<file path="src/rtl/shared_pkg.sv">
// rtl/shared_pkg.sv - shared FIFO parameters and read-controller state type
package shared_pkg;

    localparam int FIFO_WIDTH = 16;
    localparam int FIFO_DEPTH = 8;

    typedef enum logic [1:0] {
        IDLE   = 2'd0,
        ACTIVE = 2'd1,
        FLUSH  = 2'd2
    } rd_ctrl_state_e;

endpackage

</file>
<file path="src/rtl/fifo_rd_skid.sv">
// rtl/fifo_rd_skid.sv - 2-entry in-order output buffer for the FIFO read side
//
// Purpose: holds up to two words captured from the FIFO and presents the
// oldest one as a registered head word with a registered valid.
// Ports:
//   clk, rst   clock and synchronous active-high reset
//   push, din  write din at the tail
//   pop        remove the head word
//   clear      discard all entries (wins over push/pop)
//   occ        current occupancy, 0..2
//   valid      registered head-valid
//   head       registered head word
module fifo_rd_skid
    import shared_pkg::*;
#(
    parameter int W = FIFO_WIDTH
) (
    input  logic         clk,
    input  logic         rst,
    input  logic         push,
    input  logic         pop,
    input  logic         clear,
    input  logic [W-1:0] din,
    output logic [1:0]   occ,
    output logic         valid,
    output logic [W-1:0] head
);

    logic [W-1:0] slot0_q, slot0_d;
    logic [W-1:0] slot1_q, slot1_d;
    logic [1:0]   occ_q, occ_d;
    logic         valid_q, valid_d;

    always_comb begin
        slot0_d = slot0_q;
        slot1_d = slot1_q;
        occ_d   = occ_q;
        if (clear) begin
            occ_d = 2'd0;
        end else begin
            case ({push, pop})
                2'b10: begin
                    if (occ_q == 2'd0) begin
                        slot0_d = din;
                    end else begin
                        slot1_d = din;
                    end
                    occ_d = occ_q + 2'd1;
                end
                2'b01: begin
                    // slot1 shifts forward; stale if occ was 1, but valid drops then
                    slot0_d = slot1_q;
                    occ_d   = occ_q - 2'd1;
                end
                2'b11: begin
                    // occupancy unchanged; the new word lands behind whatever remains
                    if (occ_q == 2'd1) begin
                        slot0_d = din;
                    end else begin
                        slot0_d = slot1_q;
                        slot1_d = din;
                    end
                end
                default: begin
                end
            endcase
        end
        valid_d = (occ_d != 2'd0);
    end

    always_ff @(posedge clk) begin
        if (rst) begin
            slot0_q <= '0;
            slot1_q <= '0;
            occ_q   <= 2'd0;
            valid_q <= 1'b0;
        end else begin
            slot0_q <= slot0_d;
            slot1_q <= slot1_d;
            occ_q   <= occ_d;
            valid_q <= valid_d;
        end
    end

    assign occ   = occ_q;
    assign valid = valid_q;
    assign head  = slot0_q;

endmodule

</file>
<file path="src/rtl/fifo_rd_ctrl.sv">
// rtl/fifo_rd_ctrl.sv - FIFO read-side drain controller with valid/ready output
//
// Purpose: issues FIFO reads against a 2-word credit, captures the read data
// one cycle later into fifo_rd_skid and streams it downstream at full rate.
// Also provides flush, a delivered-word counter and a sticky underflow flag.
// Ports:
//   clk, rst        clock and synchronous active-high reset
//   empty           FIFO empty flag
//   underflow       FIFO underflow indication
//   data_out        FIFO read data, valid the cycle after rd_en
//   rd_en           FIFO read request (combinational)
//   m_valid/m_data  downstream word (registered)
//   m_ready         downstream accept
//   flush           discard buffered and in-flight words
//   rd_count        words delivered, wraps
//   err_underflow   sticky underflow flag
module fifo_rd_ctrl
    import shared_pkg::*;
#(
    parameter int CNT_W = 32
) (
    input  logic                  clk,
    input  logic                  rst,
    input  logic                  empty,
    input  logic                  underflow,
    input  logic [FIFO_WIDTH-1:0] data_out,
    output logic                  rd_en,
    output logic                  m_valid,
    output logic [FIFO_WIDTH-1:0] m_data,
    input  logic                  m_ready,
    input  logic                  flush,
    output logic [CNT_W-1:0]      rd_count,
    output logic                  err_underflow
);

    rd_ctrl_state_e   state_q, state_d;
    logic             infl_q, infl_d;
    logic [CNT_W-1:0] rd_count_q, rd_count_d;
    logic             err_underflow_q, err_underflow_d;

    logic [1:0] occ;
    logic       pop;
    logic       push;
    logic [2:0] credit;

    assign pop = m_valid && m_ready;

    // Slots committed after this edge: buffered words plus the arriving one,
    // minus the word leaving now. A read is only issued if a slot remains for it.
    assign credit = {1'b0, occ} + {2'b00, infl_q} - {2'b00, pop};

    assign rd_en = !rst && !empty && (state_q != FLUSH) && !flush && (credit < 3'd2);

    // Data arriving during a flush (or right after one) belongs to the discarded stream.
    assign push = infl_q && (state_q != FLUSH) && !flush;

    fifo_rd_skid #(
        .W(FIFO_WIDTH)
    ) u_skid (
        .clk  (clk),
        .rst  (rst),
        .push (push),
        .pop  (pop),
        .clear(flush),
        .din  (data_out),
        .occ  (occ),
        .valid(m_valid),
        .head (m_data)
    );

    always_comb begin
        state_d         = state_q;
        infl_d          = rd_en;
        rd_count_d      = rd_count_q + {{(CNT_W-1){1'b0}}, pop};
        err_underflow_d = err_underflow_q | underflow;
        if (flush) begin
            state_d = FLUSH;
        end else begin
            case (state_q)
                IDLE: begin
                    if (rd_en) begin
                        state_d = ACTIVE;
                    end
                end
                ACTIVE: begin
                    if ((occ == 2'd0) && !infl_q && !rd_en) begin
                        state_d = IDLE;
                    end
                end
                FLUSH: begin
                    // rd_en is held off while flushing, so nothing is in flight past one cycle
                    if (!infl_q) begin
                        state_d = IDLE;
                    end
                end
                default: begin
                    state_d = IDLE;
                end
            endcase
        end
    end

    always_ff @(posedge clk) begin
        if (rst) begin
            state_q         <= IDLE;
            infl_q          <= 1'b0;
            rd_count_q      <= '0;
            err_underflow_q <= 1'b0;
        end else begin
            state_q         <= state_d;
            infl_q          <= infl_d;
            rd_count_q      <= rd_count_d;
            err_underflow_q <= err_underflow_d;
        end
    end

    assign rd_count      = rd_count_q;
    assign err_underflow = err_underflow_q;

endmodule

</file>
<file path="config.mk">
export PLATFORM = asap7
export DESIGN_NAME = fifo_rd_ctrl
export DESIGN_NICKNAME = d
export VERILOG_FILES = /design/src/rtl/shared_pkg.sv /design/src/rtl/fifo_rd_skid.sv /design/src/rtl/fifo_rd_ctrl.sv
export SDC_FILE = /design/constraint.sdc
export NUM_CORES = 1
export LEC_CHECK = 0
export BUFFER_PORTS_ARGS = -buffer_cell BUFx4_ASAP7_75t_R
export CAP_MARGIN = 20
export CORE_MARGIN = 1
export CORE_UTILIZATION = 40
export CORNER = BC
export DETAILED_ROUTE_END_ITERATION = 6
export PLACE_DENSITY_LB_ADDON = 0.3
export RECOVER_POWER = 50
export SKIP_LAST_GASP = 1
export SYNTH_ARGS = -nofsm -noshare
export SYNTH_HDL_FRONTEND = slang
export SYNTH_SLANG_ARGS = --single-unit
</file>
<file path="constraint.sdc">
# times in ps, capacitances in fF
create_clock -name clk -period 530 [get_ports clk]
set_clock_uncertainty 10 [all_clocks]
set_input_delay 26.5 -clock clk [delete_from_list [all_inputs] [get_ports clk]]
set_output_delay 26.5 -clock clk [all_outputs]
set_load 10 [all_outputs]
</file>
* Word level (Yosys, flattened, before mapping)
Index checks and enable logic that the tools add are counted.
** Cells by class
- Multipliers :: 0
- Add/subtract/negate cells :: 5
- Bitwise logic cells :: 2
- Shifts and indexed selects :: 0
- Div/mod/pow operators :: 0
- Eq/ne operators :: 16
- Reductions and logical operators :: 24
- Mux-type cells :: 13
- Order comparisons :: 1
** Operators by type and width (number)
- 16-bit 2-to-1 mux :: 4
- 16-bit case mux with 3 select lines :: 1
- 32-bit by 1-bit adder with 32-bit output :: 1
- 16-bit case mux with 2 select lines :: 1
- 2-bit != test (second input constant) :: 7
- 2-bit 2-to-1 mux :: 5
- 1-bit logical AND :: 9
- 3-bit != test (second input constant) :: 3
- 3-bit AND reduction :: 3
- 2-bit by 1-bit == test with 1-bit output (second input constant) :: 3
- 2-bit == test (second input constant) :: 3
- 2-bit case mux with 3 select lines :: 1
- 1-bit zero test :: 5
- 2-bit zero test :: 2
- 2-bit case mux with 2 select lines :: 1
- 4-bit AND reduction :: 1
- 2-bit nonzero test :: 2
- 2-bit by 1-bit adder with 3-bit output :: 1
- 3-bit by 2-bit less-than comparator with 1-bit output (second input constant) :: 1
- 3-bit nonzero test :: 1
- 3-bit by 1-bit subtractor with 3-bit output :: 1
- 2-bit by 1-bit adder with 2-bit output (second input constant) :: 1
- 2-bit OR reduction :: 1
- 2-bit by 1-bit subtractor with 2-bit output (second input constant) :: 1
- other kinds (2) :: 2
** Word-level totals
- Memory bits (read-only) :: 0
- Latch bits :: 0
- Register bits :: 71
- Bits in writable memories :: 0
- Memories kept :: 0
- Input port bits :: 22

* Depth between registers and ports, before layout
Gate-level depths: netlist (run 1).
- Depth after elaboration :: 10
- Gate-level depth with buffers :: 7
- Mapped depth without buffers :: 5

* Modules after synthesis
A second synthesis (run 1) with hierarchy kept.
** Unflattened totals
- Cells, all modules :: 373
- Area, all modules :: 48.712 µm²
** Modules (own cells, without submodules)
- fifo_rd_ctrl :: instances 1, cells an instance 207, area each 26.667 µm²
- fifo_rd_skid :: instances 1, cells an instance 166, area each 22.045 µm²

* Worst setup path after synthesis (run 1)
No wires, ideal clock.
- Path type :: reg-to-reg
- Start point :: reg u_skid.valid_q (netlist: u_skid.valid)
- End point :: reg u_skid.slot1_q[10]
- Arrival time :: 221.3 ps
- Period minus slack after synthesis :: 241.3 ps
- Path slack :: 288.7 ps
- Stages on the path, launching flop included :: 8
- Cell sequence :: DFFHQNx1 > INVx1 > AND3x1 > OA21x2 > BUFx2 > NOR2x1 > BUFx2 > OA211x2
** Between the ends
- Word-level cells in the longest chain between the ends :: 4
** RTL lines
- start, declared :: RTL line fifo_rd_skid.sv:32 : logic valid_q, valid_d;
- start signal, assigned :: RTL line fifo_rd_skid.sv:81 : valid_q <= valid_d;
- 1-bit logical AND * :: RTL line fifo_rd_ctrl.sv:46 : assign pop = m_valid && m_ready;
- 2-bit == test :: RTL line fifo_rd_skid.sv:41 : case ({push, pop})
- 2-bit != test (no line) or 2-bit nonzero test (tied branches)
- 4-bit AND reduction (no line)
- end signal, assigned :: RTL line fifo_rd_skid.sv:79 : slot1_q <= slot1_d;
- end, declared :: RTL line fifo_rd_skid.sv:30 : logic [W-1:0] slot1_q, slot1_d;
Every way passes the cells marked *; elsewhere a longest branch is shown, timed or not.
A chain may end at the register's enable or synchronous reset.

* Worst setup path after layout (run 1)
- Start point :: reg infl_q
- End point :: reg u_skid.slot0_q[8] (netlist: u_skid.head[8])
** Between the ends
- Word-level cells in the longest chain between the ends :: 5
** RTL lines
- start, declared :: RTL line fifo_rd_ctrl.sv:37 : logic infl_q, infl_d;
- start signal, assigned :: RTL line fifo_rd_ctrl.sv:111 : infl_q <= infl_d;
- 1-bit logical AND * (2 in series) :: RTL line fifo_rd_ctrl.sv:55 : assign push = infl_q && (state_q != FLUSH) && !flush;
- 2-bit == test or 2-bit by 1-bit == test with 1-bit output (tied branches) :: RTL line fifo_rd_skid.sv:41
- 2-bit != test (no line) or 3-bit nonzero test (tied branches)
- 3-bit AND reduction (no line)
- end signal, assigned :: RTL line fifo_rd_skid.sv:78 : slot0_q <= slot0_d;
- end, declared :: RTL line fifo_rd_skid.sv:29 : logic [W-1:0] slot0_q, slot0_d;
Marks and branches as above.

==> impl_metrics.tcl, run 1 <==
set metrics [dict create \
    status "complete, no violations" \
    synth-seq-cells 71 \
    ant_nets 0 \
    final_cell_area_um2 57.9 \
    arrival_ps 293 \
    htreeDepth 3 \
    hp-class "in2reg" \
    holdCritStartpoint "data_out[3]" \
    m3_length_um 422 \
    slew-limit-headroom_pct 33.7 \
    r2r_cells 5 \
    crit_path_end_kind "register" \
    m4_length_um 90 \
    port-buffer-count 72 \
    m2_length_um 368 \
    yosysWarnings 1 \
    crit_type "reg2reg" \
    fin_nets 477 \
    dr.pass1.iters 3 \
    clk_latency_ps 47 \
    rsz0062_at_grt "no" \
    route.vias.total 3503 \
    finalHoldViolations 0 \
    io_pins 73 \
    viasPerCell 6.49 \
    fin_util_pct 48.4 \
    crit_path_max_fanout 32 \
    crit_family "compound AO/OA/AOI/OAI gates" \
    place_area_um2 57.3 \
    finalSetupTns_ps 0 \
    cpPeakStageDelay_ps 67 \
    synth_top_area_share_pct 42.0 \
    synth_cells 387 \
    cts.sinks 71 \
    syn_nets 409 \
    critPathLaunchType "register" \
    rr_endpoint "u_skid.head[8]" \
    slew_viol_final 0 \
    cap_violations 0 \
    critPathBufInv 0 \
    overflow 0 \
    syn_area_um2 49.3 \
    die_w_um 13.1 \
    grt_max_degree 47 \
    synthArstFlopShare_pct 0 \
    drc 0 \
    tightest_slew_ps 212 \
    timing.rr.start "infl_q" \
    ys_seq_area_share_pct 42.0 \
    numCtsBuffers 9 \
    reg2reg_setup_slack_ps 265 \
    vdd_drop_max_v 0.00257 \
    min_path_cells 3 \
    powerDensity_mw_per_mm2 6300 \
    track_usage_pct 6.71 \
    finalSetupViolCount 0 \
    core_um2 120 \
    rows 40 \
    finalCritPeriodShare_pct 50.0 \
    die_y_um 13.1 \
    grt_pass1_vias 3290 \
    drtIter0Drc 105 \
    wire_per_inst_um 1.70 \
    min_to "u_skid.head[3]" \
    highest_layer "M5" \
    yosysMostFrequentCell "INVx1" \
    cts_resized 0 \
    fin_ws_ps 265 \
    synth_common_cells "74 x INVx1, 71 x DFFHQNx1, 30 x OR3x1" \
    synth.area.top_cells "DFFHQNx1 42%, INVx1 6.6%, OR3x1 5.3%" \
    cp.required_ps 559 \
    cp.depth 5 \
    dieArea_um2 172 \
    clock.fmax_ghz 3.78 \
    synth.avg_cell_area_um2 0.127 \
    clock_path_buffers 2 \
    drive_above_1_share_pct 40.4 \
    clockRootBuffer "BUFx4" \
    place_ws_ps 262 \
    cts_setup_buffers 0 \
    dpl.hpwl_um 645 \
    total_power_mw 0.365 \
    cts_tree "built" \
    cp_slowest_cell "OA21x2" \
    finalCriticalPeriod_ps 265 \
    grt_pass1_wl_um 1460 \
    area_delta_synth_final_pct 17.4 \
    n_antenna_cell 0 \
    cp_cell_sequence "OR2x2 -> AO21x1 -> OA21x2 -> OR2x2 -> AO32x1" \
    synth_top_area_cell "DFFHQNx1" \
    crit_top_cell "OR2x2" \
    routed_wl_um 917 \
    clk_pin_slew_worst_paths_ps 20 \
    ys_types 31 \
    gp_congestion 0.520 \
    synth_flop_cell "DFFHQNx1" \
    start_util_pct 41.2 \
    power_leakage_nw 39.0 \
]
[registers in the layout (all words and copies together), names as in the netlist]
signal	count
u_skid.head	16
u_skid.occ	2
u_skid.valid	1
err_underflow	1
infl_q	1
rd_count	32
state_q	2
u_skid.slot1_q	16
[cells in the final DEF (no fill, tap or decap), types with 8 or more instances in the layout]
cell type	count
OA21x2	8
OA211x2	18
BUFx4	31
XNOR2x2	12
XNOR2x1	9
BUFx2	56
OR2x2	19
NAND2x1	19
OR4x2	8
OR3x1	30
OR5x1	12
AND2x2	21
OAI21x1	9
INVx1	74
AND3x1	10
DFFHQNx1	71
AO32x1	16
[metrics by stage]
stage	std cells	hold slack (ps)
CTS	539	0.441
global route	540	0.107
detailed placement	518	33.4
global placement	518	33.1
finish	540	3.11
floorplan	387	21.6
[where the power goes]
group          internal, mW  leakage [nW]  switching [mW]  total [mW]
Combinational        0.0119          26.1          0.0144      0.0263
Sequential            0.203          11.7        0.000798       0.204
Clock                0.0529          1.18          0.0818       0.135
[metal layers]
layer  vias up  global-route usage [%]
M1        1416                       -
M2        1861                    15.4
M3         175                    12.2
M4          51                    2.56
M5           0                    3.08
M6           0                       0
M7           -                       0
[worst max-delay path by stage]
| stage | from | endpoint | slack, ps |
|---|---|---|---|
| 2_1_floorplan | u_skid.valid | u_skid.slot1_q[10] | 289 |
| 4_1_cts | infl_q | u_skid.head[8] | 267 |
| 5_1_grt | infl_q | u_skid.head[6] | 257 |
| 6_report | infl_q | u_skid.head[8] | 265 |
| 3_5_place_dp | m_ready | rd_count[28] | 262 |
| 3_3_place_gp | m_ready | rd_count[28] | 265 |
[worst reg2reg max path: cells and delay by family (launching register included)]
| family | cells | stage delay [ps] |
|---|---|---|
| flip-flops | 1 | 46 |
| AO/OA/AOI/OAI | 3 | 141 |
| AND/OR/NAND/NOR | 2 | 60 |
[cell families (layout without fill, tap and decap cells)]
family / Yosys count / in the layout / share of synthesized area, %
AOI/OAI and AO/OA: 63 / 63 / 14.6
DFF: 71 / 71 / 42.0
xor gates and xnor gates: 21 / 21 / 7.10
buffers and inverters: 95 / 168 / 9.91
and+or+nand+nor: 137 / 137 / 26.3
[area by class of cell]
| type | instances | area, µm² |
|---|---|---|
| inverter | 74 | 3.24 |
| clock buffer | 10 | 1.04 |
| sequential | 71 | 20.7 |
| fill | 686 | 61.7 |
| multi-input combinational | 221 | 23.7 |
| clock inverter | 6 | 0.539 |
| timing repair buffer | 78 | 6.33 |
| tap | 80 | 2.33 |
[repair_timing]
action                     CTS  global route
setup endpoints to repair    0             0
hold endpoints to repair     7             1
hold buffers                 5             1
Power figures use the tool's default switching activity.
==> inputs of run 2 (changes only) <==
- ABC_AREA: unset -> 1
- clock period: 530 -> 250 ps (I/O delays scaled with it)
==> run 2 against run 1 <==
Clock power rose by 120%. Cell count is 22% higher. Sequential share of layout area decreased by 5.3 points. Power is 130% higher. Non-clock buffer count is 41 higher. Critical path depth is 2 higher. First-iteration DRC count shrank 2.9%. Critical endpoint is now rd_en. Via count increased by 16%. Register-to-register slack got worse by 230 ps. Worst hold slack got worse by 0.73 ps. Largest power group unchanged. Global-route usage increased by 0.50 points.
==> impl_metrics.tcl, run 2 <==
set metrics [dict create \
    viasPerCell 6.13 \
    core_um2 137 \
    rows 43 \
    holdCritStartpoint "empty" \
    synth.area.top_cells "DFFHQNx1 37%, NOR2x1 10%, AO21x1 6.8%" \
    critPathLaunchType "register" \
    min_path_cells 6 \
    clockRootBuffer "BUFx4" \
    final_cell_mix "91 x BUFx2, 77 x INVx1, 71 x DFFHQNx1" \
    die_y_um 13.8 \
    synth.avg_cell_area_um2 0.121 \
    slew-limit-headroom_pct 71.1 \
    syn_nets 482 \
    clock.fmax_ghz 4.27 \
    synth_top_area_share_pct 37.2 \
    port-buffer-count 72 \
    grt.busiest_layer "M2" \
    min_to "infl_q" \
    arrival_ps 212 \
    htreeDepth 3 \
    rsz0062_at_grt "no" \
    cp_slowest_cell "DFFHQNx1" \
    drive_above_1_share_pct 34.4 \
    synth_flop_cell "DFFHQNx1" \
    total_power_mw 0.835 \
    synth_common_cells "77 x INVx1, 71 x DFFHQNx1, 66 x NOR2x1" \
    hold-worst-slack_ps 2.38 \
    crit_type "reg2out" \
    drc 0 \
    overflow 0 \
    rr_endpoint "rd_count[23]" \
    grt_use_m4_pct 2.47 \
    drtIter0Drc 102 \
    grt_pass1_wl_um 1800 \
    cts_setup_buffers 0 \
    finalSetupViolCount 0 \
    fin_nets 595 \
    largest_reg_flops 32 \
    finalHoldViolations 0 \
    synth-seq-cells 71 \
    cts.sinks 71 \
    n_antenna_cell 0 \
    io_pins 73 \
    cp_cell_sequence "INVx4 -> NAND2x2 -> NOR2x1 -> AO21x1 -> NAND3x1 -> INVx1 -> BUFx4" \
    synthArstFlopShare_pct 0 \
    track_usage_pct 7.20 \
    route.vias.total 4055 \
    clk_pin_slew_worst_paths_ps 16 \
    finalCritPeriodShare_pct 93.7 \
    vdd_drop_max_v 0.00465 \
    syn_area_um2 55.7 \
    tightest_slew_ps 92.6 \
    hp-class "in2reg" \
    routed_wl_um 1080 \
    final_common_cell "BUFx2" \
    dr.pass1.iters 5 \
    finalSetupTns_ps 0 \
    gr-usage-m3_pct 13.5 \
    timing.rr.start "u_skid.valid" \
    cts_hold_buf 40 \
    ant_nets 0 \
    cts_resized 0 \
    powerDensity_mw_per_mm2 12300 \
    finalCriticalPeriod_ps 234 \
    fill_cells 762 \
    ys_types 30 \
    dpl.hpwl_um 802 \
    dieArea_um2 190 \
    clock_path_buffers 2 \
    status "complete, no violations" \
    start_util_pct 40.8 \
    power_leakage_nw 40.8 \
    wire_per_inst_um 1.63 \
    cpPeakStageDelay_ps 48 \
    grt_max_degree 34 \
    slew_viol_final 0 \
    m2_usage_pct 16.1 \
    ys_seq_area_share_pct 37.2 \
    cap_violations 0 \
    numCtsBuffers 9 \
    reg2reg_setup_slack_ps 35 \
    crit_path_max_fanout 8 \
    grt_pass1_vias 3969 \
    r2r_cells 9 \
    area_delta_synth_final_pct 21.9 \
    synth_cells 460 \
    crit_path_end_kind "output port" \
    clk_latency_ps 46 \
    die_w_um 13.8 \
    yosysWarnings 1 \
    cts_tree "built" \
    synth_top_area_cell "DFFHQNx1" \
    gp_congestion 0.522 \
    cp.required_ps 228 \
    yosysMostFrequentCell "INVx1" \
]
[run 2: per-layer routing]
| layer | wire, µm | vias to the layer above |
|---|---|---|
| M1 | - | 1682 |
| M2 | 445 | 2126 |
| M3 | 505 | 188 |
| M4 | 80 | 59 |
| M5 | 49 | 0 |
| M6 | 0 | 0 |
| M7 | 0 | - |
[run 2: final cells by class]
cell class	instances	area [µm²]	area share [%]
Timing Repair Buffer	119	9.54	14.0
Sequential cell	71	20.7	30.5
Tap cell	86	2.51	3.69
Multi-Input combinational cell	290	29.9	44.0
Inverter	82	3.70	5.45
Clock buffer	13	1.57	2.32
[run 2: per-stage QoR]
step                      setup slack, ps  area (µm²)  utilization, %  instances
final                                15.8        67.9            49.7        661
after global routing                 7.04        67.9            49.7        661
after global placement               44.1        64.9            47.5        608
after floorplan                      36.8        55.7               -        460
after CTS                            14.4        69.4            50.8        661
after detailed placement             41.3        64.9            47.5        608
[run 2: cells by family after synthesis]
family          share of synthesized area, %
compound gates                          20.9
buf+inv                                 9.11
simple gates                            30.8
xor+xnor                                2.04
flops                                   37.2
[run 2: where the power goes]
group | total (mW) | internal (mW) | switching [mW] | leakage, nW
Clock | 0.298 | 0.154 | 0.144 | 1.27
Combinational | 0.0976 | 0.0446 | 0.0530 | 27.8
Sequential | 0.439 | 0.435 | 0.00401 | 11.7
Total | 0.835 | 0.634 | 0.201 | 40.8
[run 2: worst max-delay path by stage]
stage	end	slack [ps]	from
2_1_floorplan	rd_count[13]	37	rd_count[0]
3_3_place_gp	rd_count[26]	44	rd_count[0]
3_5_place_dp	rd_count[13]	41	rd_count[0]
4_1_cts	rd_en	14	u_skid.valid
5_1_grt	rd_en	7	u_skid.valid
6_report	rd_en	16	u_skid.valid
[run 2: critical path: cells and delay by family (launching register included)]
family	cells	cell delay [ps]
buf+inv	3	42
compound gates	1	21
simple gates	3	52
flops	1	48
==> inputs of run 3 (changes only) <==
- CELL_PAD_IN_SITES_DETAIL_PLACEMENT: unset -> 2
- CELL_PAD_IN_SITES_GLOBAL_PLACEMENT: unset -> 2
- CORE_UTILIZATION: 40 -> 36
- REMOVE_ABC_BUFFERS: unset -> 1
- SLEW_MARGIN: unset -> 20
==> run 3 against run 2 <==
Register-to-register slack got worse by 12 ps. Critical endpoint unchanged. Largest power group unchanged. Design area rose by 1.9%. Count of clock-buffer cells in the layout fell by 1.
==> impl_metrics.tcl, run 3 (same netlist as run 2, synthesis figures left out) <==
set metrics [dict create \
    reg2reg_setup_slack_ps 23 \
    vdd_drop_max_v 0.00398 \
    dpl.hpwl_um 954 \
    finalCritPeriodShare_pct 93.4 \
    finalSetupViolCount 0 \
    clockRootBuffer "BUFx4" \
    route.vias.total 4175 \
    slew_viol_final 0 \
    crit_path_end_kind "output port" \
    gp_congestion 0.523 \
    m4_length_um 71 \
    grt_pass1_wl_um 2190 \
    timing.rr.start "u_skid.valid" \
    numCtsBuffers 9 \
    area_delta_synth_final_pct 24.2 \
    tightest_slew_ps 78.1 \
    m2_length_um 515 \
    io_pins 73 \
    clk_pin_slew_worst_paths_ps 19 \
    arrival_ps 211 \
    clk_latency_ps 48 \
    cap_violations 0 \
    rsz0062_at_grt "no" \
    status "complete, no violations" \
    dr.pass1.iters 2 \
    finalSetupTns_ps 0 \
    ant_nets 0 \
    final_common_cell "BUFx2" \
    grt_pass1_vias 4345 \
    cp.required_ps 228 \
    final_cell_mix "96 x BUFx2, 77 x INVx1, 71 x DFFHQNx1" \
    fill_cells 1042 \
    slew-limit-headroom_pct 75.6 \
    wire_per_inst_um 2.03 \
    cts.sinks 71 \
    drtIter0Drc 77 \
    drc 0 \
    cts_tree "built" \
    fin_ws_ps 16.6 \
    finalHoldViolations 0 \
    cp-startpoint "u_skid.valid" \
    holdCritStartpoint "empty" \
    start_util_pct 37.1 \
    largest_reg_flops 32 \
    cts_resized 0 \
    core_um2 150 \
    clock.fmax_ghz 4.28 \
    rows 45 \
    drive_above_1_share_pct 35.4 \
    fin_nets 601 \
    finalCriticalPeriod_ps 233 \
    grt_max_degree 33 \
    viasPerCell 6.19 \
    crit_type "reg2out" \
    port-buffer-count 72 \
    m3_length_um 735 \
    n_antenna_cell 0 \
    power_leakage_nw 42.1 \
    clock_path_buffers 2 \
    track_usage_pct 8.24 \
    critPathLaunchType "register" \
    die_y_um 14.4 \
    hp-class "in2reg" \
    crit_path_max_fanout 8 \
    place_ws_ps 38.4 \
    dieArea_um2 208 \
    overflow 0 \
    htreeDepth 3 \
    highest_layer "M5" \
    powerDensity_mw_per_mm2 13500 \
    routed_wl_um 1370 \
    die_w_um 14.4 \
]
run 3: cell count changes in the layout (fill, tap and decap cells not counted), sizes merged:
cell	before	now
INV	82	86
BUF	132	137
run 3: what timing repair did:
item                                    4_1_cts  5_1_grt
hold buffers                                 41        1
hold endpoints to repair                     51        1
setup buffers                                 0        5
endpoints found under the setup margin        0        1
run 3: area by class of cell:
type	count	area (µm²)	area share, %
clock inverter	4	0.365	0.527
inverter	82	3.70	5.35
multi-input combinational	290	29.9	43.2
sequential	71	20.7	29.9
timing repair buffer	125	10.0	14.5
clock buffer	12	1.91	2.76
tap	90	2.62	3.79
run 3: path summary, 6_finish.rpt:
kind | to | cells after the start
worst max-delay path | rd_en | 7
worst min-delay path | infl_q | 6
worst min register to register | state_q[0] | 2
worst max register to register | rd_count[23] | 10
run 3: metrics by stage:
step	instances	utilization [%]	area (µm²)	total power, mW	hold WS (ps)
2_1_floorplan	443	-	54.3	0.508	-2.77
4_1_cts	668	46.8	70.3	0.940	0.0638
3_3_place_gp	611	43.3	65.0	0.542	25.0
6_report	674	46.1	69.2	0.931	1.68
5_1_grt	674	46.1	69.2	0.954	0.332
3_5_place_dp	611	43.3	65.0	0.543	25.2
run 3: critical path: stages (launching register included):
cell      delay [ps]
DFFHQNx1          48
INVx4              8
NAND2x2           17
NOR2x1            15
AO21x1            21
NAND3x1           17
INVx1              8
BUFx4             26
run 3: power by group:
| group | total [mW] | internal [mW] | leakage, nW | switching (mW) |
|---|---|---|---|---|
| sequential | 0.438 | 0.434 | 11.7 | 0.00421 |
| combinational | 0.100 | 0.0455 | 28.4 | 0.0549 |
| clock | 0.393 | 0.213 | 1.96 | 0.180 |
| total | 0.931 | 0.692 | 42.1 | 0.239 |
run 3: per-layer routing:
| metal | track usage, % | vias to the layer above |
|---|---|---|
| M4 | 2.49 | 49 |
| M7 | 0 | - |
| M2 | 16.0 | 2298 |
| M1 | - | 1696 |
| M3 | 18.4 | 132 |
| M5 | 2.97 | 0 |
| M6 | 0 | 0 |
